File: config.mk
export PLATFORM = ihp-sg13g2
export DESIGN_NAME = uart_tx_frame
export DESIGN_NICKNAME = d
export VERILOG_FILES = /design/src/rtl/uart_pkg.sv /design/src/rtl/uart_parity_calc.sv /design/src/rtl/uart_tx_frame.sv
export SDC_FILE = /design/constraint.sdc
export NUM_CORES = 1
export LEC_CHECK = 0
export ABC_CLOCK_PERIOD_IN_PS = 1100
export BUFFER_PORTS_ARGS = -buffer_cell sg13g2_buf_2
export CORE_AREA = 18 18 81 84
export CTS_CLUSTER_SIZE = 8
export DETAILED_ROUTE_END_ITERATION = 10
export DIE_AREA = 0 0 99 102
export GPL_ROUTABILITY_DRIVEN = 0
export HOLD_SLACK_MARGIN = 0.02
export SLEW_MARGIN = 20
export SYNTH_ARGS = -nofsm -noshare
export SYNTH_HDL_FRONTEND = slang
export SYNTH_SLANG_ARGS = --single-unit
File: constraint.sdc
create_clock -name clk -period 1.1 [get_ports clk]
set_clock_uncertainty 0.2 [all_clocks]
set_input_delay 0 -clock clk [delete_from_list [all_inputs] [get_ports clk]]
set_output_delay 0 -clock clk [all_outputs]
set_load 0.05 [all_outputs]
File: src/rtl/uart_pkg.sv
// Shared UART definitions: transmit FSM states and serial line levels.
package uart_pkg;

  typedef enum logic [2:0] {
    IDLE,
    START,
    DATA,
    PARITY,
    STOP
  } tx_state_t;

  localparam logic UART_IDLE_LVL  = 1'b1;
  localparam logic UART_START_LVL = 1'b0;
  localparam logic UART_STOP_LVL  = 1'b1;

endpackage

File: src/rtl/uart_parity_calc.sv
// Combinational UART parity: par_typ 0 gives even parity, 1 gives odd parity.
module uart_parity_calc #(
  parameter int DATA_WIDTH = 8
) (
  input  logic [DATA_WIDTH-1:0] data,
  input  logic                  par_typ,
  output logic                  parity
);

  assign parity = (^data) ^ par_typ;

endmodule

File: src/rtl/uart_tx_frame.sv
// UART transmit framer: start, LSB-first data, optional parity, stop; PRESCALE clocks per bit.
// Define UART_TX_PARITY_EN to include the parity bit in every frame.
module uart_tx_frame
  import uart_pkg::*;
#(
  parameter int DATA_WIDTH = 8,
  parameter int PRESCALE   = 8
) (
  input  logic                  clk,
  input  logic                  rst,
  input  logic [DATA_WIDTH-1:0] p_data,
  input  logic                  data_valid,
  input  logic                  par_typ,
  output logic                  tx_out,
  output logic                  busy
);

  localparam int PS_W  = (PRESCALE > 1) ? $clog2(PRESCALE) : 1;
  localparam int BIT_W = $clog2(DATA_WIDTH);
  localparam logic [PS_W-1:0]  PS_LAST  = PS_W'(PRESCALE - 1);
  localparam logic [BIT_W-1:0] BIT_LAST = BIT_W'(DATA_WIDTH - 1);

  tx_state_t             state, state_nxt;
  logic [PS_W-1:0]       ps_cnt, ps_nxt;
  logic [BIT_W-1:0]      bit_cnt, bit_nxt;
  logic [DATA_WIDTH-1:0] shift_reg, shift_nxt;
  logic                  par_typ_q, par_typ_nxt;
  logic                  tx_nxt;
  logic                  ps_done;
  logic                  par_lvl;

`ifdef UART_TX_PARITY_EN
  // The shift register rotates rather than shifts, so its XOR still equals the accepted word's.
  uart_parity_calc #(
    .DATA_WIDTH(DATA_WIDTH)
  ) u_parity (
    .data   (shift_reg),
    .par_typ(par_typ_q),
    .parity (par_lvl)
  );
`else
  logic unused_par_typ;
  assign unused_par_typ = par_typ_q;
  assign par_lvl        = UART_STOP_LVL;
`endif

  assign busy = (state != IDLE);

  always_comb begin
    state_nxt   = state;
    ps_nxt      = ps_cnt;
    bit_nxt     = bit_cnt;
    shift_nxt   = shift_reg;
    par_typ_nxt = par_typ_q;
    tx_nxt      = UART_IDLE_LVL;
    ps_done     = (ps_cnt == PS_LAST);

    if (state != IDLE) begin
      ps_nxt = ps_done ? '0 : ps_cnt + 1'b1;
    end

    case (state)
      IDLE: begin
        if (data_valid) begin
          state_nxt   = START;
          shift_nxt   = p_data;
          par_typ_nxt = par_typ;
        end
      end
      START: begin
        if (ps_done) state_nxt = DATA;
      end
      DATA: begin
        if (ps_done) begin
          shift_nxt = {shift_reg[0], shift_reg[DATA_WIDTH-1:1]};
          if (bit_cnt == BIT_LAST) begin
            bit_nxt   = '0;
`ifdef UART_TX_PARITY_EN
            state_nxt = PARITY;
`else
            state_nxt = STOP;
`endif
          end else begin
            bit_nxt = bit_cnt + 1'b1;
          end
        end
      end
      PARITY: begin
        if (ps_done) state_nxt = STOP;
      end
      STOP: begin
        if (ps_done) state_nxt = IDLE;
      end
      default: state_nxt = IDLE;
    endcase

    // Line level is decided from the upcoming state so tx_out is a clean register output.
    case (state_nxt)
      IDLE:    tx_nxt = UART_IDLE_LVL;
      START:   tx_nxt = UART_START_LVL;
      DATA:    tx_nxt = shift_nxt[0];
      PARITY:  tx_nxt = par_lvl;
      default: tx_nxt = UART_STOP_LVL;
    endcase
  end

  always_ff @(posedge clk or negedge rst) begin
    if (!rst) begin
      state     <= IDLE;
      ps_cnt    <= '0;
      bit_cnt   <= '0;
      shift_reg <= '0;
      par_typ_q <= 1'b0;
      tx_out    <= UART_IDLE_LVL;
    end else begin
      state     <= state_nxt;
      ps_cnt    <= ps_nxt;
      bit_cnt   <= bit_nxt;
      shift_reg <= shift_nxt;
      par_typ_q <= par_typ_nxt;
      tx_out    <= tx_nxt;
    end
  end

endmodule

After elaboration in Yosys (flattened, before gate mapping):

Cells that the tools add are included.

* add/subtract/negate cells: 2
* equal/unequal tests: 10
* mux-type cells: 13
* reductions and logical operators: 5

Operators with widths (count)
* $mux 3: 8
* $mux 8: 2
* $pmux 8 s2: 1
* $pmux 3 s5: 1
* $eq 3x2->1 const B: 3
* $eq 3x3->1 const B: 3
* $add 3x1->3 const B: 2
* $eq 3x1->1 const B: 2
* $ne 2x2->1 const B: 2
* $logic_not 3->1: 1
* $reduce_and 3->1: 1
* $reduce_bool 3->1: 1
* $pmux 1 s2: 1
* $reduce_and 2->1: 1
* $reduce_bool 2->1: 1

* flip-flop bits (word level): 18
* input port bits: 12
* output and inout port bits: 2
* word-level logic and storage cells: 36

Logic depth before layout (Yosys ltp):

Gate-level depths: netlist of run 1.

* word-level depth: 6
* depth in mapped cells: 6
* depth with buffers taken out: 5

Worst setup path before layout of run 1:

No wires, ideal clock.

* path kind: register to register
* start point: register ps_cnt[0]
* end point: register bit_cnt[2]
* library setup time: 0.122 ns
* data arrival time: 0.929 ns
* required time: 0.778 ns
* setup slack: -0.151 ns
* cell stages (with the launch flop): 6
* buffers on the path: 1
* period minus slack after synthesis: 1.251 ns
* path through: dfrbpq_1 nand3_1 nor4_2 buf_8 nand3_1 xnor2_1

* longest elaborated chain between the ends: 2

RTL lines
* start, declared: RTL line uart_tx_frame.sv:24 `logic [PS_W-1:0] ps_cnt, ps_nxt;`
* start signal, assigned: RTL line uart_tx_frame.sv:117 `ps_cnt <= ps_nxt;`
* $eq 3x3->1: RTL line uart_tx_frame.sv:56 `ps_done = (ps_cnt == PS_LAST);`
* $reduce_and 2->1 (no line)
* end signal, assigned: RTL line uart_tx_frame.sv:118 `bit_cnt <= bit_nxt;`
* end, declared: RTL line uart_tx_frame.sv:25 `logic [BIT_W-1:0] bit_cnt, bit_nxt;`

Every way passes these cells.
A chain may end at the register's enable or synchronous reset.

Final worst setup path of run 1:

* start point: register ps_cnt[2]
* end point: register tx_out

* elaborated cells between the ends (all ways): 11
* those cells by class: eq/ne: 3; mux: 8

RTL lines
* $eq 3x3->1: RTL line uart_tx_frame.sv:56
* $mux 8: RTL line uart_tx_frame.sv:74 `if (ps_done) begin`
* $pmux 8 s2: RTL line uart_tx_frame.sv:62 `case (state)`
* via shift_nxt[0]: RTL line uart_tx_frame.sv:26 `logic [DATA_WIDTH-1:0] shift_reg, shift_nxt;`
* $pmux 1 s2: RTL line uart_tx_frame.sv:98 `case (state_nxt)`
* end signal, assigned: RTL line uart_tx_frame.sv:121 `tx_out <= tx_nxt;`
* end, declared: RTL line uart_tx_frame.sv:14 `output logic tx_out,`

The timed path passes the listed nets, and every way through them passes these cells. The select of a mux whose other input is x is not followed.

==> results.yml, run 1 <==
clock_tree:
  htree_levels: 2
  cts_buffer_depth: 2
  clkTransAtPathRegs_ps: 60
  cts_tree: "done"
  insertion_delay_ps: 190
  cts-root-buf: "buf_2"
  cts.sinks: 18
  numCtsBuffers: 5
power_and_ir_drop:
  power_uw: 1150
  power.density_nw_per_um2: 578
  p_leak_uw: 0.135
  ir_worst_vdd_mv: 3.75
floorplanning:
  core_area_sq_um: 4010
  dieArea_sq_um: 10100
  start_util_pct: 36.9
  n_tap_cell: 0
  die_y_um: 102
  die_w_um: 99
  num_rows: 17
  ioPinCount: 14
cells_and_area:
  final_cell_mix: "21 x buf_2, 21 x buf_1, 14 x nand2_1"
  final-seq-area_sq_um: 893
  multi_input_area_sq_um: 570
  fin_util_pct: 49.8
  diodes: 0
  nNetsFinal: 142
  drive_gt1_share_pct: 26.0
  largest_reg_flops: 8
  syn2layout_area_growth_pct: 34.8
  design_area_sq_um: 2000
  n_fill_cell: 243
detailed_routing:
  antenna_left: 0
  vias: 705
  first_pass_iters: 2
  drt_iter0_drc: 37
  drc_errors: 0
  routedWlPerCell_um: 21.2
  routed_wl_mm: 2.78
  viasPerCell: 5.38
setup_path:
  cp_slowest_stage_delay_ps: 200
  crit_chain: "nand3_1 > nor4_2 > buf_2 > o21ai_1 > a221oi_1"
  cp_max_fo: 7
  critPathLaunchType: "flip-flop"
  cp_slowest_cell: "dfrbpq_2"
  critical-path-top-delay-family: "compound AO/OA/AOI/OAI gates"
  critPathBufInv: 1
  worstSetupPathType: "reg -> reg"
  required_ps: 950
  cp.arrival_ps: 1010
  cp-end-kind: "flip-flop"
global_route:
  antenna_found_initial: 0
  grt_use_total_pct: 4.04
  overflow: 0
  grt_first_pass_wirelength_mm: 4.33
  grt_max_degree: 9
  grt_pass1_vias: 768
timing:
  hold_violations: 0
  fin_ws_ps: -62.8
  worst_pin_slew_ps: 169
  drv_fanout: 0
  drv_slew: 0
  fin_crit_sh_pct: 106
  slew_headroom_pct: 93.3
  timing.setup.tns_ps: -111
  finalSetupViolCount: 7
  grt_setup_unrepaired: "yes"
  period_minus_slack_ps: 1160
  fmax_ghz: 0.860
synth:
  synth_area_sq_um: 1480
  yosys_warnings: 1
  yosys.area.top_type: "dfrbpq_1"
  synthTopCellsByArea: "dfrbpq_1 60%, nand2_1 7.8%, a22oi_1 5.9%"
  synth_fp_nets: 91
  synth.avg_cell_area_sq_um: 18.7
  yosysTopAreaCellShare_pct: 59.6
  ys_seq_area_share_pct: 59.6
  syn_inst: 79
  yosysUniqueCellTypes: 21
  synth.ff_latch_count: 18
run_status:
  violations: "negative setup slack"
  status: "finished with violations"
job:
  cap_viol_max_count: 0
place:
  portBuffers: 12
  place_area_sq_um: 1720
  dp_hpwl_mm: 1.88
hold_path:
  holdCritPathClass: "reg -> reg"
==> final timing paths <==
check | slack (ps) | from | depth (start not counted) | to
hold reg to reg | 90 | bit_cnt[2]$_DFFE_PN0P_ | 1 | bit_cnt[2]$_DFFE_PN0P_
hold / removal | 90 | bit_cnt[2]$_DFFE_PN0P_ | 1 | bit_cnt[2]$_DFFE_PN0P_
min in group asynchronous | 220 | rst | 2 | state[0]$_DFF_PN0_
max in group asynchronous | 280 | rst | 3 | shift_reg[3]$_DFFE_PN0P_
setup reg to reg | -60 | ps_cnt[2]$_DFFE_PN0P_ | 5 | tx_out$_DFF_PN1_
setup / recovery | -60 | ps_cnt[2]$_DFFE_PN0P_ | 5 | tx_out$_DFF_PN1_
==> layer usage <==
| layer | track usage (%) | part of all wire [%] | vias to the layer above | routed length, um |
|---|---|---|---|---|
| Metal2 | 10.1 | 59 | 313 | 1630 |
| Metal5 | 0 | 0 | - | 0 |
| Metal3 | 6.39 | 41 | 4 | 1140 |
| Metal1 | - | - | 388 | - |
| Metal4 | 0 | 0.36 | 0 | 10 |
==> logic make-up (layout without fill, tap and decap cells) <==
logic type,count (synthesis),count (layout),synth area share (%)
AND/OR/NAND/NOR,35,35,20.7
flip-flops,18,18,59.6
AO/OA/AOI/OAI,15,15,10.5
XOR/XNOR,6,6,5.88
buffers and inverters,5,57,3.31
==> worst reg2reg max path, stage delays in order (launching register included) <==
cell      delay [ps]
dfrbpq_2         200
nand3_1          120
nor4_2           100
buf_2            140
o21ai_1          110
a221oi_1         150
==> cell usage after synthesis <==
library cell   n
a21oi_1        1
a221oi_1       1
a22oi_1        8
and2_1         1
buf_2          1
buf_8          1
dfrbpq_1      18
inv_1          3
nand2_1       16
nand2b_1       4
nand3_1        5
nand3b_1       1
nand4_1        1
nor2_1         3
nor2b_1        1
nor3_1         1
nor4_2         1
o21ai_1        5
or3_2          1
xnor2_1        5
xor2_1         1
==> power breakdown <==
part           internal [uW]  switching [uW]
clock network            106             146
logic                   29.3            14.7
registers                857               0
total                    993             161
==> metrics by stage <==
| step | hold WS [ps] | std cells | worst slack [ps] |
|---|---|---|---|
| finish | 93.1 | 131 | -62.8 |
| global route | 114 | 131 | -121 |
| CTS | 94.9 | 127 | -19.7 |
| detailed placement | 2.58 | 109 | -40.1 |
| global placement | 0.856 | 109 | -47.5 |
| floorplan | -103 | 79 | -128 |
==> timing repair <==
action | in CTS | in global routing
setup endpoints to repair | 9 | 12
hold endpoints to repair | 15 | 0
hold buffers | 10 | 0
resized for setup | 5 | 4
setup buffers | 1 | 5
pin swaps | 2 | 4
==> area by class of cell <==
cell class / instances / share of cell area (%)
Clock inverter: 2 / 0.545
Multi-Input combinational cell: 56 / 28.5
Sequential cell: 18 / 44.7
Clock buffer: 6 / 2.64
Inverter: 3 / 0.818
Timing Repair Buffer: 46 / 22.7
Note: power is estimated with default switching activity, not from simulation.
==> run 2, diff against run 1 <==
Settings changed: ABC_CLOCK_PERIOD_IN_PS 1100 to 1210, CORE_AREA 18 18 81 84 to not set, CORE_MARGIN set to 20, CORE_UTILIZATION set to 31, DIE_AREA 0 0 99 102 to not set.
Clock period 1.1 ns to 1.21 ns, I/O delays scaled along.
==> run 2 against run 1 <==
Effect of this change: utilization down 6.7 points; worst hold slack worse by 6.1 ps; highest routed layer unchanged; wire length is 11% lower; largest power group unchanged; design area shrank 4.8%; non-clock buffer count decreased by 10; clock power fell by 9.5%; register-to-register slack improved by 120 ps; the flow now finishes without violations; critical path depth did not move.
==> results.yml, run 2 (synthesis results as in run 1) <==
floorplanning:
  num_rows: 17
  start_util_pct: 33.6
  die_w_um: 109
  n_tap_cell: 0
  core_area_sq_um: 4410
  dieArea_sq_um: 11900
  ioPinCount: 14
  die_y_um: 109
timing:
  period_minus_slack_ps: 1160
  slew_headroom_pct: 90.9
  fin_ws_ps: 54.9
  fmax_ghz: 0.866
  drv_fanout: 0
  worst_pin_slew_ps: 229
  finalSetupViolCount: 0
  fin_crit_sh_pct: 95.5
  hold_violations: 0
  drv_slew: 0
power_and_ir_drop:
  power.density_nw_per_um2: 551
  ir_worst_vdd_mv: 4.18
  p_leak_uw: 0.166
detailed_routing:
  viasPerCell: 5.69
  wl_metal4_um: 13
  dr_wl_metal3_mm: 1.17
  first_pass_iters: 4
  antenna_left: 0
  vias: 688
  routedWlPerCell_um: 20.4
  drt_iter0_drc: 78
  drt-metal2-wl_mm: 1.29
  drc_errors: 0
  routed_wl_mm: 2.47
setup_path:
  cp_slowest_cell: "dfrbpq_2"
  critPathBufInv: 1
  cp_slowest_stage_delay_ps: 220
  critical-path-top-delay-family: "simple AND/OR/NAND/NOR gates"
  cp-end-kind: "flip-flop"
  cp_max_fo: 8
  crit_chain: "nand3_1 > nor4_2 > buf_4 > o21ai_1 > a221oi_1"
  worstSetupPathType: "reg -> reg"
  cp.arrival_ps: 1000
  critPathLaunchType: "flip-flop"
  required_ps: 1060
clock_tree:
  cts-root-buf: "buf_2"
  cts_buffer_depth: 2
  cts_tree: "done"
  clkTransAtPathRegs_ps: 50
  htree_levels: 2
  cts.sinks: 18
  numCtsBuffers: 5
  insertion_delay_ps: 190
  cts_setup_buffers: 0
place:
  place_ws_ps: 63.5
  dp_hpwl_mm: 1.85
  portBuffers: 12
  dp_cells: 103
cells_and_area:
  drive_gt1_share_pct: 19.0
  largest_reg_flops: 8
  n_fill_cell: 276
  multi_input_area_sq_um: 555
  final_cells: 121
  final-seq-area_sq_um: 884
  nNetsFinal: 132
  syn2layout_area_growth_pct: 28.3
  diodes: 0
  final_cell_mix: "17 x dfrbpq_1, 17 x buf_2, 16 x nand2_1"
global_route:
  overflow: 0
  grt_first_pass_wirelength_mm: 3.84
  antenna_found_initial: 0
  grt_max_degree: 9
  grt_pass1_vias: 700
  grt_use_total_pct: 3.02
run_status:
  status: "finished, final reports clean"
hold_path:
  holdCritPathClass: "reg -> reg"
job:
  cap_viol_max_count: 0
==> run 2: cell count changes in the layout (fill, tap and decap cells not counted), sizes merged <==
cell  change
buf      -10
==> run 2: cell type report <==
| type | count | area share [%] |
|---|---|---|
| clock inverters | 2 | 0.573 |
| clock buffers | 6 | 2.77 |
| flip-flops and latches | 18 | 46.5 |
| inverters | 3 | 0.860 |
| repair buffers | 36 | 20.1 |
| multi-input cells | 56 | 29.2 |
==> run 2: repair_timing <==
action,in CTS,in global routing
hold buffers,10,0
setup endpoints to repair,0,8
gates resized for setup,0,3
endpoints found under the hold margin,14,0
==> run 2: worst reg2reg max path, delay by kind of cell, from the launching register on <==
| kind | cells | stage delay, ps |
|---|---|---|
| simple gates | 2 | 230 |
| compound gates | 2 | 220 |
| flops | 1 | 220 |
| buf+inv | 1 | 150 |
==> run 2: report_power, final <==
group	switching (uW)	internal, uW
logic	13.1	26.3
clock network	132	96.3
registers	0	778
total	145	901
==> run 2: metal layers <==
metal / global-route usage [%] / up-vias / share of wire, %
Metal1: - / 369 / -
Metal2: 7.32 / 313 / 52
Metal3: 5.03 / 6 / 47
Metal4: 0 / 0 / 0.53
Metal5: 0 / - / 0
==> run 2: stage by stage <==
| step | TNS, ps | utilization [%] | cell area [sq um] | hold WS [ps] | power (uW) |
|---|---|---|---|---|---|
| after floorplan | -37.2 | - | 1480 | -103 | 792 |
| after global placement | 0 | 37.7 | 1660 | 0.146 | 811 |
| after detailed placement | 0 | 37.7 | 1660 | 1.92 | 811 |
| after CTS | 0 | 42.8 | 1890 | 93.9 | 1050 |
| after global routing | -3.94 | 43.1 | 1900 | 105 | 1080 |
| final | 0 | 43.1 | 1900 | 87.0 | 1050 |
==> run 2: path summary, 6_finish.rpt <==
kind	startpoint	end	slack [ps]	cells after the start
min in group asynchronous	rst	bit_cnt[0]$_DFFE_PN0P_	190	2
max in group asynchronous	rst	ps_cnt[1]$_DFFE_PN0P_	320	3
setup / recovery	ps_cnt[0]$_DFFE_PN0P_	tx_out$_DFF_PN1_	50	5
hold reg to reg	bit_cnt[2]$_DFFE_PN0P_	bit_cnt[2]$_DFFE_PN0P_	90	1
setup reg to reg	ps_cnt[0]$_DFFE_PN0P_	tx_out$_DFF_PN1_	50	5
hold / removal	bit_cnt[2]$_DFFE_PN0P_	bit_cnt[2]$_DFFE_PN0P_	90	1
==> run 3, diff against run 2 <==
Settings changed: ABC_AREA set to 1, CORE_MARGIN 20 to not set, CORE_UTILIZATION 31 to 30.
==> run 3 against run 2 <==
Effect of this change: worst hold slack is essentially flat; non-clock buffer count shrank 8; clock power grew 29%; highest routed layer unchanged; maximum frequency grew 2.4%; first-iteration DRC count shrank 62%; die area shrank 6.3%; wire length shrank 3.4%; utilization shrank 2.9 points; design area grew 0.76%.
==> results.yml, run 3 <==
cells_and_area:
  drive_gt1_share_pct: 22.0
  final_cell_mix: "18 x dfrbpq_1, 13 x inv_1, 13 x buf_2"
  syn2layout_area_growth_pct: 27.9
  largest_reg_flops: 8
  diodes: 0
  n_fill_cell: 301
  fin_util_pct: 40.1
  final_common_cell: "dfrbpq_1"
  nNetsFinal: 135
floorplanning:
  num_rows: 18
  die_y_um: 106
  n_tap_cell: 0
  die_w_um: 106
  ioPinCount: 14
  dieArea_sq_um: 11200
  start_util_pct: 31.4
  core_area_sq_um: 4770
timing:
  drv_slew: 0
  hold_violations: 0
  period_minus_slack_ps: 1130
  timing.setup.tns_ps: 0
  finalSetupViolCount: 0
  drv_fanout: 0
  fmax_ghz: 0.887
  grt_setup_unrepaired: "no"
  worst_pin_slew_ps: 219
  slew_headroom_pct: 91.3
  fin_crit_sh_pct: 93.2
setup_path:
  critical-path-top-delay-family: "simple AND/OR/NAND/NOR gates"
  cp.arrival_ps: 1000
  worstSetupPathType: "reg -> reg"
  cp_max_fo: 4
  required_ps: 1080
  crit_chain: "nand2_1 > nor2b_2 > nand2_2 > buf_1 > nor2_1 > nor2_1 > nand3_1 > nand2_1"
  cp_slowest_stage_delay_ps: 230
  critPathBufInv: 1
  cp_slowest_cell: "dfrbpq_1"
  critPathLaunchType: "flip-flop"
  cp-end-kind: "flip-flop"
detailed_routing:
  routedWlPerCell_um: 19.4
  dr_wl_metal3_mm: 1.13
  wl_metal4_um: 22
  viasPerCell: 5.47
  first_pass_iters: 2
  drc_errors: 0
  antenna_left: 0
  routed_wl_mm: 2.39
  vias: 673
  drt_iter0_drc: 30
  drt-metal2-wl_mm: 1.24
clock_tree:
  clkTransAtPathRegs_ps: 40
  htree_levels: 2
  insertion_delay_ps: 190
  cts.sinks: 18
  cts-root-buf: "buf_4"
  numCtsBuffers: 5
  cts_tree: "done"
  cts_buffer_depth: 2
global_route:
  antenna_found_initial: 0
  grt_max_degree: 9
  grt_use_total_pct: 3.29
  use_metal3_pct: 5.73
  busiest_layer: "Metal2"
  use_metal4_pct: 0
  overflow: 0
  metal2_usage_pct: 7.66
  grt_pass1_vias: 708
  grt_first_pass_wirelength_mm: 3.97
power_and_ir_drop:
  ir_worst_vdd_mv: 3.60
  p_leak_uw: 0.188
  power.density_nw_per_um2: 583
synth:
  synth.avg_cell_area_sq_um: 17.0
  synth.ff_latch_count: 18
  ys.flop_type: "dfrbpq_1"
  synthTopCellsByArea: "dfrbpq_1 59%, nand2_1 5.3%, a22oi_1 5.1%"
  yosysTopAreaCellShare_pct: 58.9
  yosysUniqueCellTypes: 19
  ys_seq_area_share_pct: 58.9
  syn_inst: 88
  synth_area_sq_um: 1500
  synth_most_common_cell: "dfrbpq_1"
  synthTopCellsByCount: "18 x dfrbpq_1, 11 x inv_1, 11 x nand2_1, 8 x o21ai_1, 7 x a22oi_1"
  yosys_warnings: 1
  yosys.area.top_type: "dfrbpq_1"
  synth_fp_nets: 100
job:
  cap_viol_max_count: 0
hold_path:
  holdCritPathClass: "reg -> reg"
place:
  portBuffers: 12
  dp_hpwl_mm: 1.82
run_status:
  status: "finished, final reports clean"
[run 3: layout make-up]
cell class / instances / area (sq um) / area share [%]
sequential: 18 / 882 / 46.1
multi-input combinational: 57 / 541 / 28.2
timing repair buffer: 28 / 334 / 17.4
inverter: 13 / 74.4 / 3.89
clock buffer: 5 / 72.6 / 3.79
clock inverter: 2 / 10.9 / 0.569
[run 3: cell families (layout without fill, tap and decap cells)]
| logic type | Yosys count | after routing | synth area share (%) |
|---|---|---|---|
| XOR/XNOR | 4 | 4 | 3.88 |
| buffers and inverters | 13 | 48 | 4.97 |
| AO/OA/AOI/OAI | 18 | 18 | 11.7 |
| AND/OR/NAND/NOR | 35 | 35 | 20.5 |
| flip-flops | 18 | 18 | 58.9 |
[run 3: where the power goes]
group | internal [uW] | switching (uW) | total, uW
Sequential | 781 | 0 | 781
Combinational | 26.9 | 12.0 | 38.9
Clock | 157 | 139 | 295
[run 3: timing repair]
action                                  in CTS  in global routing
endpoints found under the hold margin       12                  0
endpoints found under the setup margin       0                  9
hold buffers                                10                  0
gates resized for setup                      0                  0
setup buffers                                0                  2
[run 3: final timing paths]
kind | start | to | slack [ps] | cells past startpoint
max | ps_cnt[0]$_DFFE_PN0P_ | tx_out$_DFF_PN1_ | 80 | 8
min | bit_cnt[2]$_DFFE_PN0P_ | bit_cnt[2]$_DFFE_PN0P_ | 90 | 1
max reg2reg | ps_cnt[0]$_DFFE_PN0P_ | tx_out$_DFF_PN1_ | 80 | 8
min reg2reg | bit_cnt[2]$_DFFE_PN0P_ | bit_cnt[2]$_DFFE_PN0P_ | 90 | 1
max in group asynchronous | rst | shift_reg[4]$_DFFE_PN0P_ | 370 | 3
min in group asynchronous | rst | ps_cnt[2]$_DFFE_PN0P_ | 160 | 2
[run 3: routing by layer]
metal,vias up,part of all wire (%)
Metal5,-,0
Metal4,0,0.92
Metal3,4,47
Metal2,295,52
Metal1,374,-
[run 3: worst register-to-register path: cells and delay by family (launching register included)]
kind                   cells  stage delay [ps]
and+or+nand+nor            7              490
DFF                        1              230
buffers and inverters      1              100
[run 3: metrics by stage]
| stage | power, uW | instances | cell area, sq um | setup slack [ps] | hold WS, ps |
|---|---|---|---|---|---|
| after floorplan | 791 | 88 | 1500 | 99.9 | -103 |
| after global placement | 809 | 104 | 1650 | 93.2 | -13.1 |
| after detailed placement | 809 | 104 | 1650 | 65.4 | -9.30 |
| after CTS | 1120 | 121 | 1900 | 47.7 | 90.0 |
| after global routing | 1150 | 123 | 1910 | 7.09 | 113 |
| final | 1120 | 123 | 1910 | 82.4 | 86.8 |
